This run uses the ASAP7 PDK with modified .lib files. The gates' delay, capacitance and power values were changed, so the results differ from those of the original ASAP7. The other PDK files (.lef, .gds, wire RC) are unchanged.

**config.mk**
```make
export PLATFORM = asap7
export DESIGN_NAME = seg7_scan_driver_flat
export DESIGN_NICKNAME = d
export VERILOG_FILES = /design/src/rtl/seg7_pkg.sv /design/src/rtl/seg7_scan_driver_if.sv /design/src/rtl/hex_to_seg7.sv /design/src/rtl/seg7_scan_driver.sv /design/src/flat_wrapper.sv
export SDC_FILE = /design/constraint.sdc
export NUM_CORES = 1
export LEC_CHECK = 0
export BUFFER_PORTS_ARGS = -buffer_cell BUFx2_ASAP7_75t_R
export CAP_MARGIN = 20
export CORE_ASPECT_RATIO = 1.1
export CORE_MARGIN = 2
export CORE_UTILIZATION = 61
export CORNER = TC
export CTS_CLUSTER_SIZE = 25
export DETAILED_ROUTE_END_ITERATION = 8
export MAX_ROUTING_LAYER = M5
export PLACE_DENSITY = 0.86
export SETUP_SLACK_MARGIN = 20.0
export SLEW_MARGIN = 20
export SYNTH_ARGS = -nofsm -noshare
export SYNTH_HDL_FRONTEND = slang
export SYNTH_SLANG_ARGS = --single-unit
export TC_NLDM_LIB_FILES = /design/modified/asap7sc7p5t_AO_RVT_TT_nldm_211120.lib /design/modified/asap7sc7p5t_INVBUF_RVT_TT_nldm_220122.lib /design/modified/asap7sc7p5t_OA_RVT_TT_nldm_211120.lib /design/modified/asap7sc7p5t_SIMPLE_RVT_TT_nldm_211120.lib /design/modified/asap7sc7p5t_SEQ_RVT_TT_nldm_220123.lib
```
**constraint.sdc**
```tcl
# times in ps, capacitances in fF
create_clock -name in_clk -period 570 [get_ports in_clk]
set_input_delay 85.5 -clock in_clk [delete_from_list [all_inputs] [get_ports in_clk]]
set_output_delay 85.5 -clock in_clk [all_outputs]
set_load 10 [all_outputs]
```
**src/rtl/seg7_pkg.sv**
```systemverilog
// Shared definitions for the seven-segment scan driver.
// Contents:
//   SEG_ORDER   : bit order of every glyph, for readers and debug printouts
//   SEG_BLANK   : all segments off
//   HEX_FONT    : 16-entry active-low hex font
//   font_lookup : nibble -> glyph helper
package seg7_pkg;

  // Glyph bit order, MSB first: {g,f,e,d,c,b,a}. A 0 bit lights the segment.
  localparam string SEG_ORDER = "gfedcba";

  typedef logic [3:0] nibble_t;
  typedef logic [6:0] glyph_t;

  localparam glyph_t SEG_BLANK = 7'h7F;

  localparam glyph_t HEX_FONT [16] = '{
    7'h40, 7'h79, 7'h24, 7'h30,  // 0 1 2 3
    7'h19, 7'h12, 7'h02, 7'h78,  // 4 5 6 7
    7'h00, 7'h10, 7'h08, 7'h03,  // 8 9 A b
    7'h46, 7'h21, 7'h06, 7'h0E   // C d E F
  };

  function automatic glyph_t font_lookup(input nibble_t n);
    return HEX_FONT[n];
  endfunction

endpackage

```
**src/rtl/seg7_scan_driver_if.sv**
```systemverilog
// Display data and display drive bundle of the scan driver.
// Inputs to the driver : value, dp_in, blank_mask, lz_en
// Outputs of the driver: an, seg, dp, digit_idx, load_pulse
// modport slave is the driver side, modport master the producer/observer side.
interface seg7_scan_driver_if #(
  parameter int unsigned NUM_DIGITS = 4
);
  localparam int unsigned IDX_W = $clog2(NUM_DIGITS);

  logic [4*NUM_DIGITS-1:0] value;
  logic [NUM_DIGITS-1:0]   dp_in;
  logic [NUM_DIGITS-1:0]   blank_mask;
  logic                    lz_en;

  logic [NUM_DIGITS-1:0]   an;
  logic [6:0]              seg;
  logic                    dp;
  logic [IDX_W-1:0]        digit_idx;
  logic                    load_pulse;

  modport master (
    output value, dp_in, blank_mask, lz_en,
    input  an, seg, dp, digit_idx, load_pulse
  );

  modport slave (
    input  value, dp_in, blank_mask, lz_en,
    output an, seg, dp, digit_idx, load_pulse
  );

endinterface

```
**src/rtl/hex_to_seg7.sv**
```systemverilog
// Purely combinational hex nibble to active-low seven-segment glyph decode.
// Ports:
//   nibble : 4-bit hex digit
//   glyph  : {g,f,e,d,c,b,a}, active-low
module hex_to_seg7
  import seg7_pkg::*;
(
  input  nibble_t nibble,
  output glyph_t  glyph
);

  assign glyph = font_lookup(nibble);

endmodule

```
**src/rtl/seg7_scan_driver.sv**
```systemverilog
// Multiplexed seven-segment scan driver. scan_clk is a slow timing reference
// from the clock divider: it is synchronised into in_clk and its rising edge
// advances one digit. Display data is captured once per frame on the wrap
// to digit 0 so a frame never mixes old and new data.
// Ports:
//   in_clk   : system clock
//   rst      : asynchronous active-high reset
//   scan_clk : slow refresh square wave, asynchronous to in_clk
//   bus      : display data in, anode/segment/dp drive out, digit_idx, load_pulse
module seg7_scan_driver
  import seg7_pkg::*;
#(
  parameter int unsigned NUM_DIGITS  = 4,
  parameter int unsigned SYNC_STAGES = 2
) (
  input  logic               in_clk,
  input  logic               rst,
  input  logic               scan_clk,
  seg7_scan_driver_if.slave  bus
);

  localparam int unsigned      IDX_W = $clog2(NUM_DIGITS);
  localparam logic [IDX_W-1:0] LAST  = IDX_W'(NUM_DIGITS - 1);

  // Synchroniser and rising-edge detect
  logic [SYNC_STAGES-1:0] sync_q;
  logic                   hist_q;
  logic                   step;

  always_ff @(posedge in_clk or posedge rst) begin
    if (rst) begin
      sync_q <= '0;
      hist_q <= 1'b0;
    end else begin
      sync_q <= {sync_q[SYNC_STAGES-2:0], scan_clk};
      hist_q <= sync_q[SYNC_STAGES-1];
    end
  end

  assign step = sync_q[SYNC_STAGES-1] & ~hist_q;

  // Digit counter, active flag and shadow registers
  logic [IDX_W-1:0]        idx_q, idx_d;
  logic                    active_q, active_d;
  logic                    wrap;
  logic [4*NUM_DIGITS-1:0] val_sh_q, val_sh_d;
  logic [NUM_DIGITS-1:0]   dp_sh_q, dp_sh_d;
  logic [NUM_DIGITS-1:0]   blank_sh_q, blank_sh_d;
  logic                    lz_sh_q, lz_sh_d;

  assign wrap = step & (idx_q == LAST);

  always_comb begin
    idx_d      = idx_q;
    active_d   = active_q | wrap;
    val_sh_d   = val_sh_q;
    dp_sh_d    = dp_sh_q;
    blank_sh_d = blank_sh_q;
    lz_sh_d    = lz_sh_q;
    if (step) begin
      idx_d = wrap ? '0 : idx_q + IDX_W'(1);
    end
    if (wrap) begin
      val_sh_d   = bus.value;
      dp_sh_d    = bus.dp_in;
      blank_sh_d = bus.blank_mask;
      lz_sh_d    = bus.lz_en;
    end
  end

  always_ff @(posedge in_clk or posedge rst) begin
    if (rst) begin
      idx_q      <= LAST;
      active_q   <= 1'b0;
      val_sh_q   <= '0;
      dp_sh_q    <= '0;
      blank_sh_q <= '0;
      lz_sh_q    <= 1'b0;
    end else begin
      idx_q      <= idx_d;
      active_q   <= active_d;
      val_sh_q   <= val_sh_d;
      dp_sh_q    <= dp_sh_d;
      blank_sh_q <= blank_sh_d;
      lz_sh_q    <= lz_sh_d;
    end
  end

  // Output decode works on next-state values so the registered outputs
  // change on the same edge as digit_idx and the shadow reload.
  nibble_t nib;
  glyph_t  glyph;
  logic    upper_zero;
  logic    dark;

  logic [NUM_DIGITS-1:0] an_q, an_d;
  glyph_t                seg_q, seg_d;
  logic                  dp_q, dp_d;
  logic                  load_q;

  assign nib = val_sh_d[{idx_d, 2'b00} +: 4];

  hex_to_seg7 u_font (
    .nibble (nib),
    .glyph  (glyph)
  );

  always_comb begin
    // Nibbles from the current digit up to the most significant one
    upper_zero = 1'b1;
    for (int i = 0; i < NUM_DIGITS; i++) begin
      if ((i >= int'(idx_d)) && (val_sh_d[4*i +: 4] != 4'h0)) begin
        upper_zero = 1'b0;
      end
    end
    // Digit 0 is excluded so an all-zero value still shows a single 0
    dark = blank_sh_d[idx_d] | (lz_sh_d & (idx_d != '0) & upper_zero);

    an_d  = '1;
    seg_d = SEG_BLANK;
    dp_d  = 1'b1;
    if (active_d && !dark) begin
      an_d[idx_d] = 1'b0;
      seg_d       = glyph;
      dp_d        = ~dp_sh_d[idx_d];
    end
  end

  always_ff @(posedge in_clk or posedge rst) begin
    if (rst) begin
      an_q   <= '1;
      seg_q  <= SEG_BLANK;
      dp_q   <= 1'b1;
      load_q <= 1'b0;
    end else begin
      an_q   <= an_d;
      seg_q  <= seg_d;
      dp_q   <= dp_d;
      load_q <= wrap;
    end
  end

  assign bus.an         = an_q;
  assign bus.seg        = seg_q;
  assign bus.dp         = dp_q;
  assign bus.digit_idx  = idx_q;
  assign bus.load_pulse = load_q;

endmodule
```
**src/flat_wrapper.sv**
```systemverilog
// flat-port wrapper written by rule: the top's interface ports become plain ports
module seg7_scan_driver_flat import seg7_pkg::*;
#(
  parameter int unsigned NUM_DIGITS  = 4,
  parameter int unsigned SYNC_STAGES = 2
)
  (in_clk, rst, scan_clk, bus_value, bus_dp_in, bus_blank_mask, bus_lz_en, bus_an, bus_seg, bus_dp, bus_digit_idx, bus_load_pulse);
  seg7_scan_driver_if #(.NUM_DIGITS(NUM_DIGITS)) bus_i ();
  input  logic in_clk;
  input  logic rst;
  input  logic scan_clk;
  input wire logic [$bits(bus_i.value)-1:0] bus_value;
  input wire logic [$bits(bus_i.dp_in)-1:0] bus_dp_in;
  input wire logic [$bits(bus_i.blank_mask)-1:0] bus_blank_mask;
  input wire logic [$bits(bus_i.lz_en)-1:0] bus_lz_en;
  output wire logic [$bits(bus_i.an)-1:0] bus_an;
  output wire logic [$bits(bus_i.seg)-1:0] bus_seg;
  output wire logic [$bits(bus_i.dp)-1:0] bus_dp;
  output wire logic [$bits(bus_i.digit_idx)-1:0] bus_digit_idx;
  output wire logic [$bits(bus_i.load_pulse)-1:0] bus_load_pulse;
  assign bus_i.value = bus_value;
  assign bus_i.dp_in = bus_dp_in;
  assign bus_i.blank_mask = bus_blank_mask;
  assign bus_i.lz_en = bus_lz_en;
  assign bus_an = bus_i.an;
  assign bus_seg = bus_i.seg;
  assign bus_dp = bus_i.dp;
  assign bus_digit_idx = bus_i.digit_idx;
  assign bus_load_pulse = bus_i.load_pulse;
  seg7_scan_driver #(.NUM_DIGITS(NUM_DIGITS), .SYNC_STAGES(SYNC_STAGES)) u_core (.in_clk(in_clk), .rst(rst), .scan_clk(scan_clk), .bus(bus_i));
endmodule
```
**asap7_excerpts/config.mk**
```make
# Excerpt of asap7/config.mk
# The design's config.mk overrides what is set with ?=.
export DONT_USE_CELLS          = *x1p*_ASAP7* *xp*_ASAP7*
export DONT_USE_CELLS          += SDF* ICG*
export IO_PLACER_H             ?= M4
export IO_PLACER_V             ?= M5
export MIN_ROUTING_LAYER       ?= M2
export MIN_CLK_ROUTING_LAYER   ?= M4
export MAX_ROUTING_LAYER       ?= M7
```
**asap7_excerpts/tech.lef**
```lef
# Excerpt of asap7/lef/asap7_tech_1x_201209.lef
LAYER M2
  TYPE ROUTING ;
  DIRECTION HORIZONTAL ;
  WIDTH 0.018 ;
  PITCH 0.045 0.036 ;
END M2
LAYER M3
  TYPE ROUTING ;
  DIRECTION VERTICAL ;
  PITCH 0.036 ;
  WIDTH 0.018 ;
END M3
LAYER M4
  TYPE ROUTING ;
  DIRECTION HORIZONTAL ;
  PITCH 0.048 ;
  WIDTH 0.024 ;
END M4
LAYER M5
  TYPE ROUTING ;
  DIRECTION VERTICAL ;
  PITCH 0.048 ;
  WIDTH 0.024 ;
END M5
LAYER M6
  TYPE ROUTING ;
  DIRECTION HORIZONTAL ;
  PITCH 0.064 ;
  WIDTH 0.032 ;
END M6
LAYER M7
  TYPE ROUTING ;
  DIRECTION VERTICAL ;
  PITCH 0.064 ;
  WIDTH 0.032 ;
  TYPE ROUTING ;
  DIRECTION VERTICAL ;
END M7
# Excerpt of asap7/lef/asap7sc7p5t_28_R_1x_220121a.lef
SITE asap7sc7p5t
  CLASS CORE ;
  SIZE 0.054 BY 0.270 ;
END asap7sc7p5t
```
**asap7_excerpts/setRC.tcl**
```tcl
# Excerpt of asap7/setRC.tcl
# kohm/um and fF/um, for estimates until the routed wires are extracted.
set_layer_rc -layer M2 -resistance 4.62311E-02 -capacitance 1.84542E-01
set_layer_rc -layer M3 -resistance 3.63251E-02 -capacitance 1.53955E-01
set_layer_rc -layer M4 -resistance 2.03083E-02 -capacitance 1.89434E-01
set_layer_rc -layer M5 -resistance 1.93005E-02 -capacitance 1.71593E-01
set_layer_rc -layer M6 -resistance 1.18619E-02 -capacitance 1.76146E-01
set_layer_rc -layer M7 -resistance 1.25311E-02 -capacitance 1.47030E-01
set_wire_rc -signal -resistance 3.23151E-02 -capacitance 1.73323E-01
set_wire_rc -clock -resistance 5.13971E-02 -capacitance 1.44549E-01
```
**asap7_excerpts/modified/cells.lib**
```liberty
/* Modified .lib (not the original ASAP7 values) */
/* An excerpt, not the whole library; the values are the modified ones that the flow read. Cells:
   for some kinds of gate, the type with the most total area after synthesis of run 1. Some cells of
   the worst setup path after layout of run 1 are included. Delay tables are given for some arcs of
   that path, cut to the rows and columns near its slews and loads. Where several tables fit an
   arc's edges, the slowest sets its delay; tables that set no delay on this path are left out.
   Further tables are examples, with their first few index points only. Units and nominal
   conditions, the same in each file, are given once. Other cells, attributes and tables are
   omitted. */
/* /design/modified/asap7sc7p5t_AO_RVT_TT_nldm_211120.lib (modified) */
library (asap7sc7p5t_AO_RVT_TT_nldm_211120) {
  delay_model : table_lookup;
  capacitive_load_unit (1,ff);
  leakage_power_unit : "1pW";
  time_unit : "1ps";
  voltage_unit : "1V";
  nom_voltage : 0.7;
  lu_table_template (delay_template_7x7_x1) {
    variable_1 : input_net_transition;
    variable_2 : total_output_net_capacitance;
  }
  power_lut_template (power_template_7x7_x1) {
    variable_1 : input_transition_time;
    variable_2 : total_output_net_capacitance;
  }
  cell (AO21x1_ASAP7_75t_R) {
    area : 0.08748;
    leakage_power () {
      value : 137.106;
    }
    pin (Y) {
      direction : output;
      function : "(A1 * A2) + (B)";
      max_capacitance : 46.08;
      internal_power () {
        related_pin : "B";
        when : "(!A1 * !A2)";
        rise_power (power_template_7x7_x1) {
          index_1 ("5, 10, 20");
          index_2 ("0.72, 1.44");
          values ( \
            "0.0656968, 0.0683319", \
            "0.0629928, 0.065479", \
            "0.0603434, 0.0624388" \
          );
        }
      }
    }
    pin (A1) {
      direction : input;
      capacitance : 0.528224;
    }
    pin (A2) {
      direction : input;
      capacitance : 0.541519;
    }
    pin (B) {
      direction : input;
      capacitance : 0.5422;
    }
  }
  cell (AO221x1_ASAP7_75t_R) {
    area : 0.1458;
    pin (Y) {
      direction : output;
      function : "(A1 * A2) + (B1 * B2) + (C)";
      max_capacitance : 46.08;
      timing () {
        related_pin : "B1";
        timing_sense : positive_unate;
        timing_type : combinational;
        when : "(A1 * !A2 * B2 * !C)";
        cell_rise (delay_template_7x7_x1) {
          index_1 ("5, 10");
          index_2 ("0.72, 1.44");
          values ( \
            "18.67, 21.7093", \
            "19.8279, 22.8614" \
          );
        }
      }
    }
    pin (A1) {
      direction : input;
      capacitance : 0.448314;
    }
    pin (A2) {
      direction : input;
      capacitance : 0.415726;
    }
    pin (B1) {
      direction : input;
      capacitance : 0.491944;
    }
    pin (B2) {
      direction : input;
      capacitance : 0.460706;
    }
    pin (C) {
      direction : input;
      capacitance : 0.457575;
    }
  }
}
/* /design/modified/asap7sc7p5t_INVBUF_RVT_TT_nldm_220122.lib (modified) */
library (asap7sc7p5t_INVBUF_RVT_TT_nldm_211120) {
  lu_table_template (delay_template_7x7_x1) {
    variable_1 : input_net_transition;
    variable_2 : total_output_net_capacitance;
  }
  cell (BUFx2_ASAP7_75t_R) {
    area : 0.0729;
    leakage_power () {
      value : 166.44;
    }
    pin (Y) {
      direction : output;
      function : "A";
      max_capacitance : 92.16;
      timing () {
        related_pin : "A";
        timing_sense : positive_unate;
        timing_type : combinational;
        cell_rise (delay_template_7x7_x1) {
          index_1 ("5, 10, 20");
          index_2 ("1.44, 2.88");
          values ( \
            "13.1971, 15.7809", \
            "14.5824, 17.1119", \
            "17.0999, 19.6466" \
          );
        }
      }
    }
    pin (A) {
      direction : input;
      capacitance : 0.560993;
    }
  }
  cell (INVx1_ASAP7_75t_R) {
    area : 0.04374;
    leakage_power () {
      value : 84.9236;
    }
    pin (Y) {
      direction : output;
      function : "!A";
      max_capacitance : 46.08;
      timing () {
        related_pin : "A";
        timing_sense : negative_unate;
        timing_type : combinational;
        cell_rise (delay_template_7x7_x1) {
          index_1 ("5, 10, 20");
          index_2 ("0.72, 1.44, 2.88");
          values ( \
            "6.42365, 9.15236, 14.4852", \
            "8.0904, 10.8028, 16.101", \
            "10.7817, 14.1998, 19.6831" \
          );
        }
        cell_fall (delay_template_7x7_x1) {
          index_1 ("40, 80, 160");
          index_2 ("5.76, 11.52");
          values ( \
            "32.5956, 49.8992", \
            "43.8425, 63.2737", \
            "59.2673, 85.6802" \
          );
        }
      }
    }
    pin (A) {
      direction : input;
      capacitance : 0.712917;
    }
  }
  cell (INVx2_ASAP7_75t_R) {
    area : 0.05832;
    pin (Y) {
      direction : output;
      function : "!A";
      max_capacitance : 92.16;
      timing () {
        related_pin : "A";
        timing_sense : negative_unate;
        timing_type : combinational;
        cell_rise (delay_template_7x7_x1) {
          index_1 ("40, 80, 160");
          index_2 ("1.44, 2.88");
          values ( \
            "13.8281, 18.6777", \
            "18.6232, 25.3356", \
            "25.1348, 34.3964" \
          );
        }
      }
    }
    pin (A) {
      direction : input;
      capacitance : 1.37173;
    }
  }
}
/* /design/modified/asap7sc7p5t_OA_RVT_TT_nldm_211120.lib (modified) */
library (asap7sc7p5t_OA_RVT_TT_nldm_211120) {
  lu_table_template (delay_template_7x7_x1) {
    variable_1 : input_net_transition;
    variable_2 : total_output_net_capacitance;
  }
  cell (OA21x2_ASAP7_75t_R) {
    area : 0.10206;
    leakage_power () {
      value : 312.967;
    }
    pin (Y) {
      direction : output;
      function : "(A1 * B) + (A2 * B)";
      max_capacitance : 92.16;
      timing () {
        related_pin : "A1";
        timing_sense : positive_unate;
        timing_type : combinational;
        cell_rise (delay_template_7x7_x1) {
          index_1 ("5, 10, 20");
          index_2 ("1.44, 2.88, 5.76");
          values ( \
            "18.5107, 21.7472, 27.3646", \
            "19.8454, 23.0797, 28.6901", \
            "22.7505, 25.9356, 31.5559" \
          );
        }
      }
    }
    pin (A1) {
      direction : input;
      capacitance : 0.64898;
    }
    pin (A2) {
      direction : input;
      capacitance : 0.684322;
    }
    pin (B) {
      direction : input;
      capacitance : 0.670005;
    }
  }
}
/* /design/modified/asap7sc7p5t_SIMPLE_RVT_TT_nldm_211120.lib (modified) */
library (asap7sc7p5t_SIMPLE_RVT_TT_nldm_211120) {
  lu_table_template (delay_template_7x7_x1) {
    variable_1 : input_net_transition;
    variable_2 : total_output_net_capacitance;
  }
  power_lut_template (power_template_7x7_x1) {
    variable_1 : input_transition_time;
    variable_2 : total_output_net_capacitance;
  }
  cell (AND2x2_ASAP7_75t_R) {
    area : 0.08748;
    leakage_power () {
      value : 190.228;
    }
    pin (Y) {
      direction : output;
      function : "(A * B)";
      max_capacitance : 92.16;
      timing () {
        related_pin : "A";
        timing_sense : positive_unate;
        timing_type : combinational;
        cell_rise (delay_template_7x7_x1) {
          index_1 ("5, 10, 20");
          index_2 ("1.44, 2.88, 5.76");
          values ( \
            "11.3805, 13.4791, 17.1251", \
            "12.0899, 14.1822, 17.8422", \
            "13.442, 15.5306, 19.1814" \
          );
        }
      }
    }
    pin (A) {
      direction : input;
      capacitance : 0.381828;
    }
    pin (B) {
      direction : input;
      capacitance : 0.415794;
    }
  }
  cell (MAJx2_ASAP7_75t_R) {
    area : 0.13122;
    leakage_power () {
      value : 175.01;
    }
    pin (Y) {
      direction : output;
      function : "(A * B) + (A * C) + (B * C)";
      max_capacitance : 92.16;
      timing () {
        related_pin : "C";
        timing_sense : positive_unate;
        timing_type : combinational;
        when : "(!A * B)";
        cell_fall (delay_template_7x7_x1) {
          index_1 ("20, 40");
          index_2 ("1.44, 2.88");
          values ( \
            "33.1864, 36.9208", \
            "38.6629, 42.3855" \
          );
        }
      }
    }
    pin (A) {
      direction : input;
      capacitance : 0.53188;
    }
    pin (B) {
      direction : input;
      capacitance : 1.00366;
    }
    pin (C) {
      direction : input;
      capacitance : 0.853519;
    }
  }
  cell (NAND2x1_ASAP7_75t_R) {
    area : 0.08748;
    leakage_power () {
      value : 83.0243;
    }
    pin (Y) {
      direction : output;
      function : "(!A) + (!B)";
      max_capacitance : 46.08;
      timing () {
        related_pin : "A";
        timing_sense : negative_unate;
        timing_type : combinational;
        cell_rise (delay_template_7x7_x1) {
          index_1 ("5, 10");
          index_2 ("0.72, 1.44");
          values ( \
            "9.75447, 12.5408", \
            "11.3669, 14.2448" \
          );
        }
      }
    }
    pin (A) {
      direction : input;
      capacitance : 0.990183;
    }
    pin (B) {
      direction : input;
      capacitance : 0.990331;
    }
  }
  cell (NOR2x1_ASAP7_75t_R) {
    area : 0.08748;
    leakage_power () {
      value : 123.094;
    }
    pin (Y) {
      direction : output;
      function : "(!A * !B)";
      max_capacitance : 46.08;
      timing () {
        related_pin : "A";
        timing_sense : negative_unate;
        timing_type : combinational;
        cell_rise (delay_template_7x7_x1) {
          index_1 ("5, 10, 20");
          index_2 ("0.72, 1.44");
          values ( \
            "9.11622, 11.872", \
            "10.5931, 13.3707", \
            "12.938, 16.0287" \
          );
        }
      }
      internal_power () {
        related_pin : "B";
        rise_power (power_template_7x7_x1) {
          index_1 ("5, 10");
          index_2 ("0.72, 1.44, 2.88");
          values ( \
            "0.139129, 0.141856, 0.143815", \
            "0.134718, 0.138914, 0.140078" \
          );
        }
      }
    }
    pin (A) {
      direction : input;
      capacitance : 0.761034;
    }
    pin (B) {
      direction : input;
      capacitance : 0.773057;
    }
  }
  cell (OR3x1_ASAP7_75t_R) {
    area : 0.08748;
    leakage_power () {
      value : 147.192;
    }
    pin (Y) {
      direction : output;
      function : "(A) + (B) + (C)";
      max_capacitance : 46.08;
      timing () {
        related_pin : "C";
        timing_sense : positive_unate;
        timing_type : combinational;
        cell_fall (delay_template_7x7_x1) {
          index_1 ("10, 20");
          index_2 ("1.44, 2.88, 5.76");
          values ( \
            "19.9292, 23.5588, 29.8189", \
            "21.2001, 24.8147, 31.0953" \
          );
        }
      }
    }
    pin (A) {
      direction : input;
      capacitance : 0.66249;
    }
    pin (B) {
      direction : input;
      capacitance : 0.619429;
    }
    pin (C) {
      direction : input;
      capacitance : 0.61975;
    }
  }
  cell (TIEHIx1_ASAP7_75t_R) {
    area : 0.04374;
    leakage_power () {
      value : 1.5783;
    }
    pin (H) {
      direction : output;
      function : "1";
    }
  }
}
/* /design/modified/asap7sc7p5t_SEQ_RVT_TT_nldm_220123.lib (modified) */
library (asap7sc7p5t_SEQ_RVT_TT_nldm_220123) {
  lu_table_template (delay_template_7x7) {
    variable_1 : input_net_transition;
    variable_2 : total_output_net_capacitance;
  }
  power_lut_template (passive_power_template_7x1) {
    variable_1 : input_transition_time;
  }
  cell (DFFASRHQNx1_ASAP7_75t_R) {
    area : 0.37908;
    leakage_power () {
      value : 447.26;
    }
    pin (QN) {
      direction : output;
      function : "IQN";
      max_capacitance : 46.08;
      timing () {
        related_pin : "CLK";
        timing_sense : non_unate;
        timing_type : rising_edge;
        cell_fall (delay_template_7x7) {
          index_1 ("10, 20, 40, 80");
          index_2 ("2.88, 5.76");
          values ( \
            "62.0509, 74.1371", \
            "65.0756, 77.1639", \
            "70.1765, 82.2685", \
            "77.5752, 89.6705" \
          );
        }
      }
    }
    pin (CLK) {
      direction : input;
      capacitance : 0.449012;
      internal_power () {
        when : "(!D * !RESETN * !SETN * !QN)";
        rise_power (passive_power_template_7x1) {
          index_1 ("5, 10, 20");
          values ( \
            "0.173559, 0.17167, 0.168498" \
          );
        }
      }
    }
    pin (D) {
      direction : input;
      capacitance : 0.544829;
    }
    pin (RESETN) {
      direction : input;
      capacitance : 0.717596;
    }
    pin (SETN) {
      direction : input;
      capacitance : 1.04707;
    }
    ff (IQN,IQNN) {
      clear : "!SETN";
      clocked_on : "CLK";
      next_state : "!D";
      preset : "!RESETN";
    }
  }
}
```
The following results are with the modified .lib, not the original.
==> Word level (Yosys, flattened, before mapping) <==
Memories as Yosys holds them, arrays and structs flattened.
Cells that the tools add are included.
{ "totals": {"romBits": 112, "mem_count": 1, "wordCells": 64, "regBits": 44, "output_inout_bits": 15} }
{ "memory_table": {"columns": ["name", "depth", "width", "read_ports", "rd_ports_with_merged_regs", "wr", "line", "source"], "rows": [
  ["(name not given)", 16, 7, 1, 0, 0, "seg7_pkg.sv:25", "return HEX_FONT[n];"]
]} }
{ "op_classes": {"eq_ne": 1, "magnitude_cmp": 6, "bitwise_logic": 10, "muxes": 21, "addsub": 1, "n_reduce_logical": 11, "n_shift": 1} }
{ "ops": {"columns": ["cell", "n"], "rows": [
  ["7-bit two-way mux", 3],
  ["16-bit two-way mux", 1],
  ["4-bit nonzero test", 4],
  ["16-bit by 5-bit indexed part select with 4-bit output", 1],
  ["4-bit two-way mux", 3],
  ["1-bit two-way mux", 9],
  ["5-bit >= comparator (second input constant)", 1],
  ["1-bit logical AND", 5],
  ["4-bit inverter with 5-bit output", 1],
  ["1-bit AND", 4],
  ["1-bit binary-select mux with 2-bit select", 2],
  ["1-bit by 2-bit >= comparator with 1-bit output (first input constant)", 2],
  ["2-bit two-way mux", 2],
  ["4-bit inverter", 1],
  ["2-bit by 3-bit less-than comparator with 1-bit output (second input constant)", 1],
  ["2-bit by 1-bit adder with 2-bit output (second input constant)", 1],
  ["1-bit demux with 2-bit select", 1],
  ["2-bit == test (second input constant)", 1],
  ["2-bit by 1-bit >= comparator with 1-bit output (second input constant)", 1],
  ["2-bit >= comparator (first input constant)", 1],
  ["1-bit inverter", 2],
  ["1-bit bitwise OR", 2],
  ["2-bit nonzero test", 1],
  ["1-bit zero test", 1]
]} }

==> Longest topological paths before layout <==
Gate-level depths: netlist of run 1.
{ "logic_depth": {"ltp_word": 16, "depth_mapped": 10, "depth_no_buf": 8} }

==> Hierarchy <==
From an unflattened synthesis of run 1, not the netlist that was laid out.
{ "hier_totals": {"cells_unflattened": 236, "hier_area_um2": 34.103} }
{ "modules_own_cells": {"columns": ["mod", "n_inst", "area_per_inst_um2", "cells_each"], "rows": [
  ["seg7_scan_driver", 1, 31.070, 205],
  ["hex_to_seg7", 1, 3.033, 31]
]} }

==> Worst setup path after synthesis of run 1 <==
No wires, ideal clock.
{ "synth_path": {"kind": "reg-to-reg", "start": "register u_core.idx_q[0], in the netlist u_core.bus.digit_idx[0]", "end": "register u_core.seg_q[5], in the netlist u_core.bus.seg[5]", "path_buffers": 1, "path_stages_with_launch": 10, "required_time_ps": 562.3, "arrival_time_ps": 277.2, "setup_slack_ps": 285.1, "path_cell_list": "DFFASRHQNx1 > INVx2 > AO21x1 > NAND2x1 > INVx2 > NAND2x1 > AO221x1 > AO21x2 > BUFx6f > AO221x1"} }
{ "synth_between": {"elab_chain_len": 15, "elab_cells_between_ends": 37} }
{ "synth_lines": {"columns": ["element", "line", "source"], "rows": [
  ["from (decl)", "seg7_scan_driver.sv:43", "logic [IDX_W-1:0] idx_q, idx_d;"],
  ["from (signal assigned)", "seg7_scan_driver.sv:80", "idx_q <= idx_d;"],
  ["2-bit == test", "seg7_scan_driver.sv:51", "assign wrap = step & (idx_q == LAST);"],
  ["1-bit AND", "seg7_scan_driver.sv:51", null],
  ["2-bit two-way mux", "seg7_scan_driver.sv:61", "idx_d = wrap ? '0 : idx_q + IDX_W'(1);"],
  ["2-bit two-way mux *", "seg7_scan_driver.sv:60", "if (step) begin"],
  ["via u_core.idx_d[0]", "seg7_scan_driver.sv:43", null],
  ["branches (longest 10 deep; another with memory read 16 x 7 bit)", null, null],
  ["7-bit two-way mux *", "seg7_scan_driver.sv:122", "if (active_d && !dark) begin"],
  ["via u_core.seg_d[5]", "seg7_scan_driver.sv:97", "glyph_t seg_q, seg_d;"],
  ["to (signal assigned)", "seg7_scan_driver.sv:137", "seg_q <= seg_d;"],
  ["to (decl)", "seg7_scan_driver.sv:97", null]
]} }
Mark *: on every way through the listed nets, which the timed path passes. The select of a mux whose other input is x is not followed.

==> Worst setup path after layout of run 1 <==
{ "layout_path": {"start": "register u_core.hist_q", "end": "register u_core.seg_q[5], in the netlist u_core.bus.seg[5]"} }
{ "layout_between": {"elab_chain_len": 16, "elab_cells_between_ends": 37} }
{ "layout_lines": {"columns": ["element", "line", "source"], "rows": [
  ["from (decl)", "seg7_scan_driver.sv:27", "logic hist_q;"],
  ["from (signal assigned)", "seg7_scan_driver.sv:36", "hist_q <= sync_q[SYNC_STAGES-1];"],
  ["1-bit inverter *", "seg7_scan_driver.sv:40", "assign step = sync_q[SYNC_STAGES-1] & ~hist_q;"],
  ["1-bit AND *", "seg7_scan_driver.sv:40", null],
  ["branches (longest 13 deep; another with memory read 16 x 7 bit)", null, null],
  ["7-bit two-way mux *", "seg7_scan_driver.sv:122", null],
  ["via u_core.seg_d[5]", "seg7_scan_driver.sv:97", null]
]} }
Marked as above.

==> The excerpt's cells in the synthesized netlist of run 1 <==
{ "synth_cells_by_type": {"columns": ["lib_cell", "n", "area_um2"], "rows": [
  ["DFFASRHQNx1", 44, 16.680],
  ["AO21x1", 34, 2.974],
  ["NOR2x1", 20, 1.750],
  ["INVx1", 32, 1.400],
  ["AND2x2", 14, 1.225],
  ["OR3x1", 12, 1.050],
  ["AO221x1", 6, 0.875],
  ["NAND2x1", 10, 0.875],
  ["OA21x2", 7, 0.714],
  ["BUFx2", 6, 0.437],
  ["INVx2", 5, 0.292],
  ["MAJx2", 2, 0.262],
  ["TIEHIx1", 1, 0.044],
  ["types not in the excerpt (19)", 49, 5.540],
  ["all cells", 242, 34.117]
]} }

==> Slew, load and delay along the final worst setup path of run 1 <==
With extracted wires. A load is pins plus wire; the timer also models wire resistance, so a delay can differ from the table's value at that load.
{ "layout_path_start": {"kind": "reg-to-reg", "launch_clock_arrival_ps": 41.2} }
{ "layout_path_arcs": {"columns": ["lib_cell", "arc", "edges", "wire_delay_in_ps", "input_transition_ps", "fanout", "output_load_fF", "arc_delay_ps", "out_arrival_ps"], "rows": [
  ["DFFASRHQNx1", "CLK -> QN", "rise -> fall", 0.0, 30.1, 6, 5.28, 77.6, 118.7],
  ["INVx2", "A -> Y", "fall -> rise", 0.4, 50.0, 3, 2.12, 17.5, 136.6],
  ["OR4x1", "C -> Y", "rise -> rise", 0.1, 20.3, 28, 23.36, 64.9, 201.6],
  ["INVx1", "A -> Y", "rise -> fall", 4.0, 135.1, 15, 11.28, 76.6, 282.2],
  ["AO32x1", "B1 -> Y", "fall -> fall", 0.5, 98.8, 2, 1.78, 46.3, 329.1],
  ["OR3x1", "C -> Y", "fall -> fall", 0.1, 16.9, 7, 4.93, 28.7, 357.9],
  ["MAJx2", "C -> Y", "fall -> fall", 0.3, 25.5, 1, 0.80, 33.0, 391.2],
  ["INVx1", "A -> Y", "fall -> rise", 0.1, 10.7, 1, 0.61, 7.8, 399.1],
  ["AO221x1", "B1 -> Y", "rise -> rise", 0.0, 8.3, 1, 0.68, 19.2, 418.4]
]} }
{ "layout_path_end": {"arrival_time_ps": 418.5, "required_time_ps": 595.8, "setup_slack_ps": 177.4} }

The following results are with the modified .lib, not the original.
==> results of run 1 <==
kinds of logic after synthesis:
family	after synthesis
simple gates	87
fa+ha+maj	2
flops	44
compound gates	61
buf+inv	47
other cells	1
sequential cells by signal, indices dropped and copies added (netlist names):
register               flops
u_core.active_q            1
u_core.bus.digit_idx       2
u_core.bus.load_pulse      1
u_core.lz_sh_q             1
u_core.bus.dp              1
u_core.blank_sh_q          4
u_core.hist_q              1
u_core.bus.an              4
u_core.dp_sh_q             4
u_core.bus.seg             7
u_core.val_sh_q           16
u_core.sync_q              2
per-layer routing:
layer	GRT usage [%]	vias up	routed length, um
M7	-	-	0
M6	-	0	0
M5	2.310	0	30
M4	2.135	24	70
M3	12.65	174	316
M2	13.01	1304	233
M1	-	943	-
Yosys cell counts (all sizes together):
cell type,count,area (um^2)
AND2,14,1.225
AND3,12,1.050
AND4,5,0.5103
AND5,2,0.2333
AO21,35,3.076
AO22,1,0.1312
AO221,6,0.8748
AO31,1,0.2333
AO32,3,0.3499
AOI21,2,0.2333
AOI211,1,0.1750
BUF,9,0.8748
DFFASRHQN,44,16.68
INV,38,1.779
MAJ,2,0.2624
NAND2,11,1.021
NAND3,1,0.1604
NOR2,20,1.750
NOR3,2,0.3208
OA21,7,0.7144
OA211,4,0.4666
OAI21,1,0.1166
OR2,3,0.2624
OR3,12,1.050
OR4,4,0.4082
OR5,1,0.1166
TIEHI,1,0.04374
power by group:
| group | switching (mW) | leakage [nW] | internal (mW) |
|---|---|---|---|
| Sequential | 0.0257 | 12.3 | 0.0956 |
| Clock | 0.0277 | 0.918 | 0.0140 |
| Combinational | 0.157 | 21.5 | 0.0930 |
| Total | 0.210 | 34.7 | 0.203 |
final cells by class:
type	count	area (um^2)
Sequential cell	44	16.68
Clock buffer	7	0.6124
Inverter	38	1.793
Fill cell	283	12.87
Timing Repair Buffer	43	3.149
Tap cell	56	1.633
Tie cell	44	1.925
Multi-Input combinational cell	150	14.74
Clock inverter	1	0.07290
path summary, 6_finish.rpt:
path | endpoint | cells after the start
setup / recovery | u_core.bus.seg[5] | 8
hold / removal | u_core.sync_q[0] | 1
setup reg to reg | u_core.bus.seg[5] | 8
hold reg to reg | u_core.sync_q[1] | 1
max in group asynchronous | u_core.bus.digit_idx[0] | 2
min in group asynchronous | u_core.val_sh_q[0] | 2
==> impl_metrics.tcl, run 1 <==
set metrics [dict create \
    placed_cells 375 \
    timing.fmax_mhz 2547 \
    post_cts_resized 0 \
    path_cells "INVx2, OR4x1, INVx1, AO32x1, OR3x1, MAJx2, INVx1, AO221x1" \
    final_cells 383 \
    synth_xor_area_share_pct 0 \
    vias 2445 \
    yosysWarnings 1 \
    cp_max_fo 28 \
    skew_ps 4.414 \
    pre_cts_ws_ps 192.2 \
    power_leakage_nw 34.70 \
    wl_um 650 \
    fin_crit_ps 392.6 \
    cts_buffer_depth 2 \
    post-cts-setup-buffers 0 \
    grt_usage_pct 8.052 \
    critPathRequiredTime_ps 596 \
    drt-initial-drc-count 86 \
    grt_max_degree 45 \
    placed_cell_area_um2 39.92 \
    cp_top_family "buffers and inverters" \
    port_buffers 42 \
    setup_viol 0 \
    synth-seq-cells 44 \
    hold_viol_final 0 \
    clk_pin_slew_worst_paths_ps 30 \
    max_stage_delay_ps 78 \
    synth_comb_area_leader "simple AND/OR/NAND/NOR gates" \
    min-delay-start "scan_clk" \
    synth_compound_area_share_pct 18.68 \
    synth.avg_cell_area_um2 0.1410 \
    synthToLayoutAreaGrowth_pct 19.02 \
    netlist_area_um2 34.12 \
    final_cell_mix "BUFx2, DFFASRHQNx1, TIEHIx1" \
    hold_slack_ps 37.60 \
    synth_fa_ha_area_share_pct 0.7692 \
    hp-class "in2reg" \
    relSlewSlack_pct 41.38 \
    htree_levels 2 \
    power.total_mw 0.4130 \
    die_w_um 11.13 \
    via_per_inst 6.384 \
    start_util_pct 63.80 \
    synth_cells 242 \
    rows 28 \
    final_nets 354 \
    drc 0 \
    synthSimpleGateAreaFrac_pct 23.76 \
    core_area_um2 53.48 \
    crit_buf_inv 3 \
    hpwl_um 513 \
    grt-ovfl-total 0 \
    grt_first_pass_wirelength_mm 1.060 \
    place_congestion 0.5893 \
    clock-sinks 44 \
    rsz0062_at_grt "no" \
    drive_gt1_share_pct 27.83 \
    detail-route-antenna-nets 0 \
    slowest_stage "DFFASRHQNx1" \
    cts_tree "built" \
    status "finished clean" \
    p_per_area_nw_per_um2 10170 \
    clk_latency_ps 42 \
    synthDistinctLibCells 32 \
    startpoint_type "flop" \
    criticalPathCategory "reg2reg" \
    r2r-start "u_core.hist_q" \
    grt_pass1_vias 2319 \
    io_pins 43 \
    hold_buffers 0 \
    critical_path.endpoint_type "flop" \
    wl_per_cell_um 1.697 \
    setup_slack_ps 177.4 \
    cts_made_buffers 5 \
    dieArea_um2 131.8 \
    irDropWorstVdd_uv 2345 \
    diodes 0 \
    rrSetupSlack_ps 177 \
    fin_util_pct 75.93 \
    fin_area_um2 40.61 \
    cts-root-buf "BUFx2" \
    post-route-period-util_pct 68.88 \
    critPathMostFrequentCell "INVx1" \
    die_h_um 11.84 \
    first_pass_iters 4 \
    startpoint "u_core.hist_q" \
    final_max_slew_viol_count 0 \
    final_common_cell "BUFx2" \
    cap_violations 0 \
    fin_setup_tns_ps 0 \
    ys_seq_area_share_pct 48.89 \
    cp_data_arrival_time_ps 418 \
    worst_slew_pin_slew_ps 187.6 \
]
No activity file was read; power rests on OpenSTA's default activity.
==> inputs of run 2 (changes only) <==
- ABC_AREA: not set -> 1
- CORE_UTILIZATION: 61 -> 58
- PLACE_DENSITY: 0.86 -> 0.82
- clock period: 570 -> 370 ps (I/O delays scaled with it)
The following results are with the modified .lib, not the original.
==> run 2 against run 1 <==
Net effect:
- largest power group unchanged
- combinational power grew 86%
- flip-flop and latch count is the same
- non-clock buffer count is the same
- cell area grew 8.0%
- critical path type unchanged
- highest routed layer unchanged
- worst hold slack lost 30 ps
==> impl_metrics.tcl, run 2 <==
set metrics [dict create \
    status "finished clean" \
    post-route-period-util_pct 84.14 \
    synthSimpleGateAreaFrac_pct 25.91 \
    synthDistinctLibCells 26 \
    p_sw_share_pct 56.85 \
    largest_reg_flops 16 \
    synth_xor_area_share_pct 0 \
    synth.avg_cell_area_um2 0.1354 \
    critPathRequiredTime_ps 397 \
    top_register "u_core.val_sh_q" \
    post_cts_resized 0 \
    rsz0062_at_grt "no" \
    wl_per_cell_um 1.527 \
    p_clk_share_pct 9.5 \
    cts-root-buf "BUFx2" \
    ys_seq_area_share_pct 43.98 \
    detail-route-antenna-nets 0 \
    synth_most_common_cell "INVx1" \
    combPwrFrac_pct 66.0 \
    io_pins 43 \
    drt-initial-drc-count 62 \
    synth_fa_ha_area_share_pct 0 \
    worst_slew_pin_slew_ps 192.8 \
    fin_setup_tns_ps 0 \
    cp_data_arrival_time_ps 339 \
    hold_buffers 0 \
    diodes 0 \
    hpwl_um 520.1 \
    die_w_um 11.71 \
    grt_usage_pct 7.273 \
    synth_compound_area_share_pct 19.42 \
    slowest_stage "DFFASRHQNx1" \
    rows 30 \
    timing.fmax_mhz 3212 \
    cp_top_family "compound AO/OA/AOI/OAI gates" \
    grt_first_pass_wirelength_mm 1.077 \
    path_cells "NOR2x2, BUFx3, AOI21x1, NOR2x1, AND3x1, AND2x2, OAI21x1, OAI21x1, AOI21x1, NAND2x2" \
    critical_path_cell_count 10 \
    cap_violations 0 \
    drc 0 \
    first_pass_iters 4 \
    routed-wl-m3_um 314 \
    wl_um 643 \
    r2r-start "u_core.bus.digit_idx[1]" \
    power.total_mw 0.7030 \
    fin_crit_ps 311.3 \
    cts_buffer_depth 2 \
    power_switching_mw 0.3997 \
    yosysWarnings 1 \
    cts_tree "built" \
    synthArstFlopShare_pct 100.0 \
    min-delay-start "scan_clk" \
    core_area_um2 61.67 \
    skew_ps 4.807 \
    netlist.area_leader.share_pct 43.98 \
    crit_buf_inv 1 \
    clk_latency_ps 43 \
    hp-class "in2reg" \
    setup_viol 0 \
    synth_cells 280 \
    top_layer_used "M5" \
    critical_path.endpoint_type "flop" \
    drive_gt1_share_pct 23.55 \
    htree_levels 2 \
    synth_top_cell_by_area "DFFASRHQNx1" \
    dieArea_um2 146.1 \
    startpoint "u_core.bus.digit_idx[1]" \
    clk_pin_slew_worst_paths_ps 32 \
    hold_viol_final 0 \
    relSlewSlack_pct 39.76 \
    max_stage_delay_ps 75 \
    yosys-top-cells-count "INVx1, DFFASRHQNx1, AOI21x1" \
    grt_pass1_vias 2320 \
    final_max_slew_viol_count 0 \
    synth-seq-cells 44 \
    cts_made_buffers 5 \
    final_common_cell "BUFx2" \
    synthTopCellsByArea "DFFASRHQNx1, AOI21x1, AND3x1" \
    irDropWorstVdd_uv 3914 \
    clock-sinks 44 \
    criticalPathCategory "reg2reg" \
    worstHoldPathCells 1 \
    m2_length_um 235 \
    place_congestion 0.6104 \
    via_per_inst 5.862 \
    final_cell_mix "BUFx2, INVx1, DFFASRHQNx1, TIEHIx1, AOI21x1" \
    startpoint_type "flop" \
    seqPwrFrac_pct 24.5 \
    wl_m4_um 61 \
    post-cts-setup-buffers 0 \
    vias 2468 \
    p_per_area_nw_per_um2 16030 \
    r2r_cells 10 \
    cp_max_fo 34 \
    power_leakage_nw 37.90 \
    final_nets 388 \
    die_h_um 12.48 \
    synth_comb_area_leader "simple AND/OR/NAND/NOR gates" \
    start_util_pct 61.49 \
    port_buffers 42 \
    grt_max_degree 45 \
    synthToLayoutAreaGrowth_pct 15.61 \
    intPower_mw 0.3033 \
    netlist_area_um2 37.92 \
    synth_ff_type "DFFASRHQNx1" \
    grt-ovfl-total 0 \
]
==> run 2: cell types whose count changed in the layout (fill, tap and decap cells not counted), moves of 6 or more <==
| cell | change |
|---|---|
| AO21x1 | -19 |
| AND3x1 | +18 |
| AOI21x1 | +31 |
| NOR2x1 | +8 |
| OA21x2 | -6 |
| INVx1 | +13 |
| OAI21x1 | +17 |
| AO221x1 | -6 |
==> run 2: cells by family (layout without fill, tap and decap cells) <==
| group | Yosys count | in the layout |
|---|---|---|
| and+or+nand+nor | 104 | 104 |
| AOI/OAI and AO/OA | 67 | 67 |
| buffers and inverters | 64 | 102 |
| DFF | 44 | 44 |
| other | 1 | 44 |
==> run 2: routing by layer <==
metal / global-route usage, % / vias to the layer above
M1: - / 1002
M2: 11.89 / 1319
M3: 11.04 / 122
M4: 2.330 / 25
M5: 1.995 / 0
M6: - / 0
M7: - / -
==> run 2: final cells by class <==
class	count	area, um^2
clock buffer	6	0.5395
clock inverter	2	0.1604
fill	355	17.83
inverter	51	2.449
multi-input combinational	171	17.19
sequential	44	16.68
tap	60	1.750
tie	44	1.925
timing repair buffer	43	3.149
==> run 2: worst register-to-register path, stage by stage (launching register included) <==
cell and delay (ps):
DFFASRHQNx1 75, NOR2x2 18, BUFx3 42, AOI21x1 25, NOR2x1 18, AND3x1 14
AND2x2 12, OAI21x1 10, OAI21x1 45, AOI21x1 25, NAND2x2 12
==> run 2: power groups by stage <==
| stage | sequential, mW | combinational, mW | clock (mW) |
|---|---|---|---|
| after floorplan | 0.172 | 0.428 | 0 |
| after global placement | 0.174 | 0.462 | 0 |
| after detailed placement | 0.176 | 0.466 | 0 |
| after CTS | 0.173 | 0.467 | 0.0673 |
| after global routing | 0.175 | 0.488 | 0.0713 |
| final | 0.172 | 0.464 | 0.0666 |
==> run 2: final timing paths <==
check | slack (ps) | to
max in group asynchronous | 234 | u_core.bus.digit_idx[0]
min | 8 | u_core.sync_q[0]
max reg2reg | 59 | u_core.bus.seg[0]
max | 59 | u_core.bus.seg[0]
min in group asynchronous | 50 | u_core.dp_sh_q[1]
min reg2reg | 43 | u_core.sync_q[1]
==> run 2: through the flow <==
| step | hold WS, ps | instance area (um^2) | std cells | util [%] | setup slack, ps |
|---|---|---|---|---|---|
| 3_3_place_gp | 43.26 | 43.14 | 413 | 69.95 | 68.75 |
| 6_report | 7.675 | 43.84 | 421 | 71.09 | 58.67 |
| 3_5_place_dp | 44.44 | 43.14 | 413 | 69.95 | 66.24 |
| 2_1_floorplan | 42.29 | 39.80 | 323 | - | 101.2 |
| 4_1_cts | 6.359 | 43.84 | 421 | 71.09 | 60.58 |
| 5_1_grt | 2.989 | 43.84 | 421 | 71.09 | 45.17 |
==> inputs of run 3 (changes only) <==
- ABC_AREA: 1 -> 0
- CORE_UTILIZATION: 58 -> 57
- clock period: 370 -> 290 ps (I/O delays scaled with it)
The following results are with the modified .lib, not the original.
==> run 3 against run 2 <==
Net effect:
- final cell count is 4.0% lower
- sequential power up 35%
- global-route usage up 0.31 points
- flip-flop and latch count stayed put
- first-iteration DRC count down 4.8%
- register-to-register slack worse by 33 ps
- highest routed layer unchanged
==> impl_metrics.tcl, run 3 (same netlist as run 1, synthesis figures left out) <==
set metrics [dict create \
    seqPwrFrac_pct 27.5 \
    hold_viol_final 0 \
    rows 29 \
    cts_buffer_depth 2 \
    placed_cell_area_um2 40.61 \
    cp_max_fo 9 \
    final_cell_mix "BUFx2, DFFASRHQNx1, TIEHIx1" \
    diodes 0 \
    timing.fmax_mhz 3778 \
    final_max_slew_viol_count 0 \
    die_h_um 12.11 \
    worst_slew_pin_slew_ps 134.9 \
    fin_area_um2 42.56 \
    largest_reg_flops 16 \
    path_cells "INVx3, OA211x2, AO32x1, OR3x2, MAJx2, INVx1, AO221x1" \
    status "finished clean" \
    irDropWorstVdd_uv 4639 \
    hpwl_um 519.9 \
    endpoint "u_core.bus.seg[5]" \
    combPwrFrac_pct 62.4 \
    grt_first_pass_wirelength_mm 1.050 \
    relSlewSlack_pct 57.83 \
    r2r_cells 7 \
    startpoint "u_core.bus.digit_idx[1]" \
    final_common_cell "BUFx2" \
    grt_pass1_vias 2303 \
    p_sw_share_pct 50.57 \
    port_buffers 42 \
    fillers 320 \
    vias 2556 \
    critical_path.endpoint_type "flop" \
    grt_usage_pct 7.587 \
    drt-initial-drc-count 59 \
    rsz0062_at_grt "yes" \
    die_w_um 11.38 \
    seqCellArea_um2 16.68 \
    core_area_um2 57.08 \
    setup_viol 0 \
    dieArea_um2 137.8 \
    power_switching_mw 0.4280 \
    grt_max_degree 31 \
    via_per_inst 6.327 \
    critPathRequiredTime_ps 317 \
    clk_latency_ps 43 \
    fin_setup_tns_ps 0 \
    cap_violations 0 \
    first_pass_iters 2 \
    wl_per_cell_um 1.668 \
    power_leakage_nw 37.85 \
    max_stage_delay_ps 73 \
    synthToLayoutAreaGrowth_pct 24.74 \
    cts-root-buf "BUFx2" \
    post-route-period-util_pct 91.27 \
    detail-route-antenna-nets 0 \
    final_cells 404 \
    cp_data_arrival_time_ps 292 \
    grt-ovfl-total 0 \
    clk_pin_slew_worst_paths_ps 34 \
    setup_slack_ps 25.32 \
    top_register "u_core.val_sh_q" \
    htree_levels 2 \
    startpoint_type "flop" \
    hp-class "in2reg" \
    cts_made_buffers 5 \
    r2r-end "u_core.bus.seg[5]" \
    skew_ps 5.128 \
    io_pins 43 \
    fin_util_pct 74.56 \
    fin_crit_ps 264.7 \
    placed_cells 383 \
    cts_tree "built" \
    final_nets 373 \
    rrSetupSlack_ps 25 \
    drc 0 \
    p_per_area_nw_per_um2 19890 \
    p_clk_share_pct 10.1 \
    start_util_pct 59.77 \
    slowest_stage "DFFASRHQNx1" \
    drive_gt1_share_pct 33.82 \
    r2r-start "u_core.bus.digit_idx[1]" \
    clock-sinks 44 \
    multi_input_area_um2 15.02 \
    place_congestion 0.6217 \
    wl_um 674 \
    pre_cts_ws_ps 16.84 \
    criticalPathCategory "reg2reg" \
    worstHoldPathCells 2 \
    power.total_mw 0.8463 \
    hold_slack_ps 6.814 \
    intPower_mw 0.4183 \
]
-- run 3: cell types whose count changed in the layout (fill, tap and decap cells not counted), moves of 4 or more --
| cell | before | now |
|---|---|---|
| OAI21x1 | 18 | 1 |
| NOR2x2 | 5 | 0 |
| AND2x2 | 9 | 14 |
| AOI21x1 | 33 | 2 |
| AO21x1 | 15 | 33 |
| NOR2x1 | 28 | 20 |
| OA211x2 | 0 | 4 |
| AND4x1 | 1 | 5 |
| BUFx3 | 1 | 18 |
| OA21x2 | 1 | 7 |
| AND3x1 | 30 | 12 |
| AO221x1 | 0 | 6 |
| INVx1 | 44 | 30 |
-- run 3: metal layers --
layer	routed length, um	global-route usage, %
M5	29	2.171
M7	0	-
M6	0	-
M2	250	12.61
M4	61	1.910
M3	333	11.68
-- run 3: how the worst min path moves through the flow --
stage	end	slack, ps	from
after floorplan	u_core.sync_q[0]	34	scan_clk
after global placement	u_core.sync_q[1]	42	u_core.sync_q[0]
after detailed placement	u_core.sync_q[1]	43	u_core.sync_q[0]
after CTS	u_core.sync_q[0]	6	scan_clk
after global routing	u_core.sync_q[0]	4	scan_clk
final	u_core.sync_q[0]	7	scan_clk
-- run 3: timing repair --
| item | in CTS | in global routing |
|---|---|---|
| pin swaps | 0 | 3 |
| endpoints found under the setup margin | 6 | 6 |
| resized for setup | 1 | 5 |
| endpoints found under the hold margin | 1 | 0 |
| setup buffers | 3 | 8 |
| hold buffers | 1 | 0 |
| gates cloned | 0 | 1 |
-- run 3: area by class of cell --
cell class / instances / share of cell area [%]
Tie cell: 44 / 4.522
Inverter: 38 / 4.317
Timing Repair Buffer: 61 / 11.07
Sequential cell: 44 / 39.19
Clock buffer: 6 / 1.268
Tap cell: 58 / 3.974
Multi-Input combinational cell: 151 / 35.29
Clock inverter: 2 / 0.3768
-- run 3: power by group through the flow --
| stage | Clock [mW] | Combinational (mW) | Sequential [mW] |
|---|---|---|---|
| after floorplan | 0 | 0.440 | 0.230 |
| after global placement | 0 | 0.493 | 0.238 |
| after detailed placement | 0 | 0.497 | 0.239 |
| after CTS | 0.0868 | 0.505 | 0.233 |
| after global routing | 0.0911 | 0.553 | 0.237 |
| final | 0.0859 | 0.528 | 0.233 |
-- run 3: worst max-delay path, delay by kind of cell (launching register included) --
| family | cells | cell delay [ps] |
|---|---|---|
| flops | 1 | 73 |
| simple gates | 1 | 29 |
| fa+ha+maj | 1 | 32 |
| buf+inv | 2 | 25 |
| compound gates | 3 | 88 |
